### config.mk
export PLATFORM = ihp-sg13g2
export DESIGN_NAME = seq_word_adder
export DESIGN_NICKNAME = d
export VERILOG_FILES = /design/src/rtl/seq_word_adder.sv
export SDC_FILE = /design/constraint.sdc
export NUM_CORES = 1
export LEC_CHECK = 0
export BUFFER_PORTS_ARGS = -buffer_cell sg13g2_buf_2
export CAP_MARGIN = 10
export CORE_ASPECT_RATIO = 0.5
export CORE_MARGIN = 20
export CORE_UTILIZATION = 35
export DETAILED_ROUTE_END_ITERATION = 8
export PLACE_DENSITY_LB_ADDON = 0.2
export SKIP_CTS_REPAIR_TIMING = 1
export SYNTH_ARGS = -nofsm -noshare
export SYNTH_HDL_FRONTEND = slang
export SYNTH_SLANG_ARGS = --single-unit
export TNS_END_PERCENT = 10
### constraint.sdc
create_clock -name clk -period 1 [get_ports clk]
set_input_delay 0 -clock clk [delete_from_list [all_inputs] [get_ports clk]]
set_output_delay 0 -clock clk [all_outputs]
set_load 0.01 [all_outputs]
### src/rtl/seq_word_adder.sv
// seq_word_adder: multi-cycle 12-bit adder built around an external 3-bit ripple slice
module seq_word_adder #(
    parameter int DIGIT_W = 3,
    parameter int DIGITS  = 4
) (
    input  logic                       clk,
    input  logic                       rst_n,
    input  logic                       i_in_valid,
    output logic                       o_in_ready,
    input  logic [DIGIT_W*DIGITS-1:0]  i_op_a,
    input  logic [DIGIT_W*DIGITS-1:0]  i_op_b,
    input  logic                       i_op_cin,
    output logic                       o_out_valid,
    input  logic                       i_out_ready,
    output logic [DIGIT_W*DIGITS-1:0]  o_result,
    output logic                       o_result_cout,
    output logic [DIGIT_W-1:0]         o_add_a,
    output logic [DIGIT_W-1:0]         o_add_b,
    output logic                       o_add_cin,
    input  logic [DIGIT_W-1:0]         i_add_sum,
    input  logic                       i_add_cout
);
    localparam int W     = DIGIT_W * DIGITS;
    localparam int CNT_W = (DIGITS > 1) ? $clog2(DIGITS) : 1;

    typedef enum logic [1:0] {IDLE, RUN, DONE} state_t;

    state_t             r_state;
    state_t             w_next;
    logic [W-1:0]       r_a;
    logic [W-1:0]       r_b;
    logic [W-1:0]       r_res;
    logic               r_carry;
    logic [CNT_W-1:0]   r_cnt;
    logic               w_accept;
    logic               w_run;
    logic               w_last;

    assign w_accept      = (r_state == IDLE) && i_in_valid;
    assign w_run         = (r_state == RUN);
    assign w_last        = (r_cnt == CNT_W'(DIGITS - 1));
    assign o_result      = r_res;
    assign o_result_cout = r_carry;

    // State register; reset aborts any operation in flight
    always_ff @(posedge clk) begin
        if (!rst_n) r_state <= IDLE;
        else        r_state <= w_next;
    end

    // Next-state and handshake/slice outputs; the slice sees zeros outside RUN
    always_comb begin
        w_next      = r_state;
        o_in_ready  = (r_state == IDLE);
        o_out_valid = (r_state == DONE);
        o_add_a     = w_run ? r_a[DIGIT_W-1:0] : '0;
        o_add_b     = w_run ? r_b[DIGIT_W-1:0] : '0;
        o_add_cin   = w_run ? r_carry : 1'b0;
        if (w_accept)                          w_next = RUN;
        else if (w_run && w_last)              w_next = DONE;
        else if (o_out_valid && i_out_ready)   w_next = IDLE;
    end

    // Datapath: latch operands on accept, then consume one digit per RUN cycle,
    // inserting each slice sum at the top so digit 0 lands in the low bits
    always_ff @(posedge clk) begin
        if (!rst_n) begin
            r_a     <= '0;
            r_b     <= '0;
            r_res   <= '0;
            r_carry <= 1'b0;
            r_cnt   <= '0;
        end else if (w_accept) begin
            r_a     <= i_op_a;
            r_b     <= i_op_b;
            r_res   <= '0;
            r_carry <= i_op_cin;
            r_cnt   <= '0;
        end else if (w_run) begin
            r_a     <= r_a >> DIGIT_W;
            r_b     <= r_b >> DIGIT_W;
            r_res   <= {i_add_sum, r_res[W-1:DIGIT_W]};
            r_carry <= i_add_cout;
            r_cnt   <= r_cnt + 1'b1;
        end
    end
endmodule

Yosys cells after proc, flatten, opt, wreduce, memory -nomap -nowiden
Cells that the tools add are included.

Bits in registers: 41. Output and inout bits: 22. Word-level logic and storage cells: 32.

Add/sub/neg operators: 1. Equality and inequality tests: 3. Multiplexer cells: 12. Bitwise logic cells: 1. Reduce and logical (&&, ||, !) cells: 8.

Operator list (count): 12-bit 2-to-1 mux (4); 3-bit 2-to-1 mux (2); 2-bit equality test (second input constant) (2); 1-bit 2-to-1 mux (4); 2-bit 2-to-1 mux (2); 2-bit nonzero test (2); 1-bit logical AND (3); 3-bit nonzero test (1); 2-bit by 1-bit adder with 2-bit output (second input constant) (1); 2-bit by 1-bit equality test with 1-bit output (second input constant) (1); 2-bit logical NOT (1); 2-bit OR reduction (1); 1-bit inverter (1).

Longest topological paths before layout
Depth after elaboration: 5. Depth in mapped cells: 6. Gate-level depth less buffers: 4.

Least setup slack after synthesis
Ideal clock, no wire load.

Path kind: flip-flop to flip-flop. From: register r_state[0]. To: register r_cnt[1]. Setup time: 0.121 ns. Arrival time: 0.716 ns. Data required time: 0.879 ns. Slack: 0.163 ns. Cell stages (with the launch flop): 7. Period minus slack after synthesis: 0.837 ns. Path through: dfrbpq_1 > buf_8 > nor2b_1 > buf_8 > nand2_1 > xor2_1 > nor2_1.

Longest elaborated chain between the ends: 3. Elaborated cells between the ends (all ways): 4.

Ends and longest elaborated chain: from (decl) (line 28) `state_t r_state;`; from (signal assigned) (line 48) `else r_state <= w_next;`; 2-bit logical NOT (line 39) `assign w_accept = (r_state == IDLE) && i_in_valid;`; 1-bit logical AND (line 39); 2-bit OR reduction (no source line); to (signal assigned) (line 84) `r_cnt <= r_cnt + 1'b1;`; to (decl) (line 34) `logic [CNT_W-1:0] r_cnt;`.

Parallel ways exist; a longest one is shown, timed or not. A chain may end at the register's enable or synchronous reset.

Final worst setup path
From: register r_state[0]. To: output port o_add_b[1].

Longest elaborated chain between the ends: 2.

Ends and longest elaborated chain: 2-bit by 1-bit equality test with 1-bit output (line 40) `assign w_run = (r_state == RUN);`; 3-bit 2-to-1 mux (line 57) `o_add_b = w_run ? r_b[DIGIT_W-1:0] : '0;`; to (decl) (line 18) `output logic [DIGIT_W-1:0] o_add_b,`.

Every way passes these cells.

==> run_results.csv <==
group,metric,value,unit
sta,setup_viol,0,
cts,cts_tree,"done",
outcome,violations,"hold timing",
layout,fin_cells,348,
layout,drive_above_1_share,29.3,%
logic_synthesis,avgSynthCellArea,17.1,µm²
detailed_routing,route.metal4.wl,76,µm
placed_design,globalplace.congestion,0.535,
cts,cts-root-buf,"buf_8",
logic_synthesis,ys_seq_elements,41,
placed_design,port_buffers,54,
layout,antenna_cells,0,
sta,tightest_slew,0.251,ns
detailed_routing,routed.top_layer,"Metal4",
detailed_routing,drtAntennaViolNets,0,
cts,clk_latency,0.17,ns
placed_design,place_ws,0.0657,ns
sta,max_freq,1090,MHz
logic_synthesis,syn_area,0.00381,mm²
sta,drv_fanout,0,
cts,cts_sinks,41,
layout,final_common_cell,"buf_2",
detailed_routing,vias,1753,
sta,maxSlewHeadroom,90.0,%
floorplan,io_pins,55,
worst_hold_path,min_path_type,"in2reg",
setup_path,required,1.00,ns
sta,drv_slew,0,
sta,setup_tns,0,ns
sta,skew,0.00208,ns
floorplan,die_w,188,µm
logic_synthesis,synth-seq-area-share,52.7,%
cts,cts_buffers,9,
cts,htreeDepth,3,
detailed_routing,via_per_inst,5.04,
global_routing,antenna_found_initial,0,
layout,area_growth,30.8,%
floorplan,core,0.0100,mm²
detailed_routing,wire_per_inst,21.8,µm
global_routing,grt_max_degree,9,
layout,seq_area,0.00201,mm²
layout,fin_nets,376,
pwr,ir_drop,23100,µV
logic_synthesis,synth.distinct_cells,24,
placed_design,hpwl,5940,µm
layout,final_util,49.7,%
sta,postLayoutSetupSlackWorst,0.0863,ns
setup_path,path_class,"reg2out",
detailed_routing,drt_iter0_markers,61,
global_routing,grt_pass1_vias,2021,
placed_design,dp_cells,326,
detailed_routing,wl,7590,µm
detailed_routing,drtPass1Iterations,4,
floorplan,start_util,38.0,%
sta,min_period,0.914,ns
run,drv_cap,0,
cts,clk_path_buf_depth,2,
layout,multi_input_area,0.00146,mm²
setup_path,cp-start-kind,"flop",
setup_path,arrival,0.91,ns
cts,path_clk_slew,0.03,ns
pwr,p_per_area,785,mW/mm²
global_routing,grtUsageTotal,4.97,%
setup_path,cp-end-kind,"primary output",
logic_synthesis,synth_top_area_share,52.7,%
outcome,run_status,"finished, violations left",
detailed_routing,wl_metal2,4010,µm
setup_path,crit_fanout,7,
global_routing,grt-ovfl-total,0,
pwr,p_leak,337,nW
floorplan,nWellTaps,0,
layout,mostFrequentLayoutCells,"buf_2 (59), tiehi (41), nand2_1 (40)",
logic_synthesis,synthTopCellsByArea,"dfrbpq_1 (53%), a21oi_1 (9.0%), nand2_1 (7.8%), o21ai_1 (6.4%), buf_8 (5.0%)",
detailed_routing,drc,0,
logic_synthesis,yosys.area.top_type,"dfrbpq_1",
logic_synthesis,synth_cells,223,
floorplan,fp.dieH,114,µm
sta,rsz0062_at_grt,"false",
pwr,finalPower,3.91,mW
sta,finalCritPeriodShare,91.4,%
sta,whs,-0.0000627,ns
floorplan,row_count,18,
floorplan,die-area,0.0213,mm²
logic_synthesis,yosys_warnings,1,
layout,fill_cells,624,
sta,final_hold_viol_count,1,
detailed_routing,route.metal3.wl,3500,µm
global_routing,grt_pass1_wl,12100,µm
Yosys cell counts, drive strengths merged:
cell type and instances:
nor2 5, nand2b 7, nand3 6, xnor2 1, and2 8, nor2b 2, a221oi 3, xor2 1
nand2 49, inv 8, o21ai 27, a21oi 48, dfrbpq 41, buf 15, a22oi 1, tiehi 1
metal layers:
layer	vias up	GRT usage (%)
Metal1	986	-
Metal2	756	12.0
Metal3	11	8.34
Metal4	0	0.0221
Metal5	-	0
per-stage QoR:
stage	hold WS, ns	instance area, µm²
final	-0.0000627	4980
after CTS	-0.0144	4870
after global routing	0.00114	4980
after detailed placement	0.172	4620
after floorplan	0.0992	4100
after global placement	0.168	4620
critical path, cell delays in order (launching register included):
cell      delay (ns)
dfrbpq_2        0.21
nor2b_2         0.14
buf_2           0.11
buf_2           0.11
and2_1          0.10
buf_2           0.08
final timing paths:
kind         startpoint     endpoint  slack, ns  cells past startpoint
max          r_state[0]   o_add_b[1]       0.09                      5
min          i_op_a[10]      r_a[10]   -0.00006                      3
min reg2reg      r_a[8]       r_a[8]       0.29                      2
max reg2reg  r_state[1]  o_result[6]       0.11                      6
state kept, by name (all words and copies together), names as in the netlist:
register       cells
o_result          12
o_result_cout      1
r_b               12
r_cnt              2
r_a               12
r_state            2
logic make-up after synthesis:
kind of cell           Yosys count  share of synthesized area (%)
AO/OA/AOI/OAI                   79                           20.7
AND/OR/NAND/NOR                 77                           16.6
flip-flops                      41                           52.7
buffers and inverters           23                           9.00
XOR/XNOR                         2                          0.762
other                            1                          0.190
layout make-up:
class / instances / area share [%]
sequential: 41 / 40.4
multi-input combinational: 158 / 29.3
timing repair buffer: 84 / 18.4
tie: 41 / 5.97
clock buffer: 9 / 4.26
inverter: 8 / 0.946
clock inverter: 7 / 0.764
where the power goes:
group | total [mW] | internal [mW] | switching [mW]
sequential | 2.38 | 2.34 | 0.0383
combinational | 0.405 | 0.195 | 0.210
clock | 1.13 | 0.682 | 0.447
total | 3.91 | 3.22 | 0.696
Note: power is estimated with default switching activity, not from simulation.
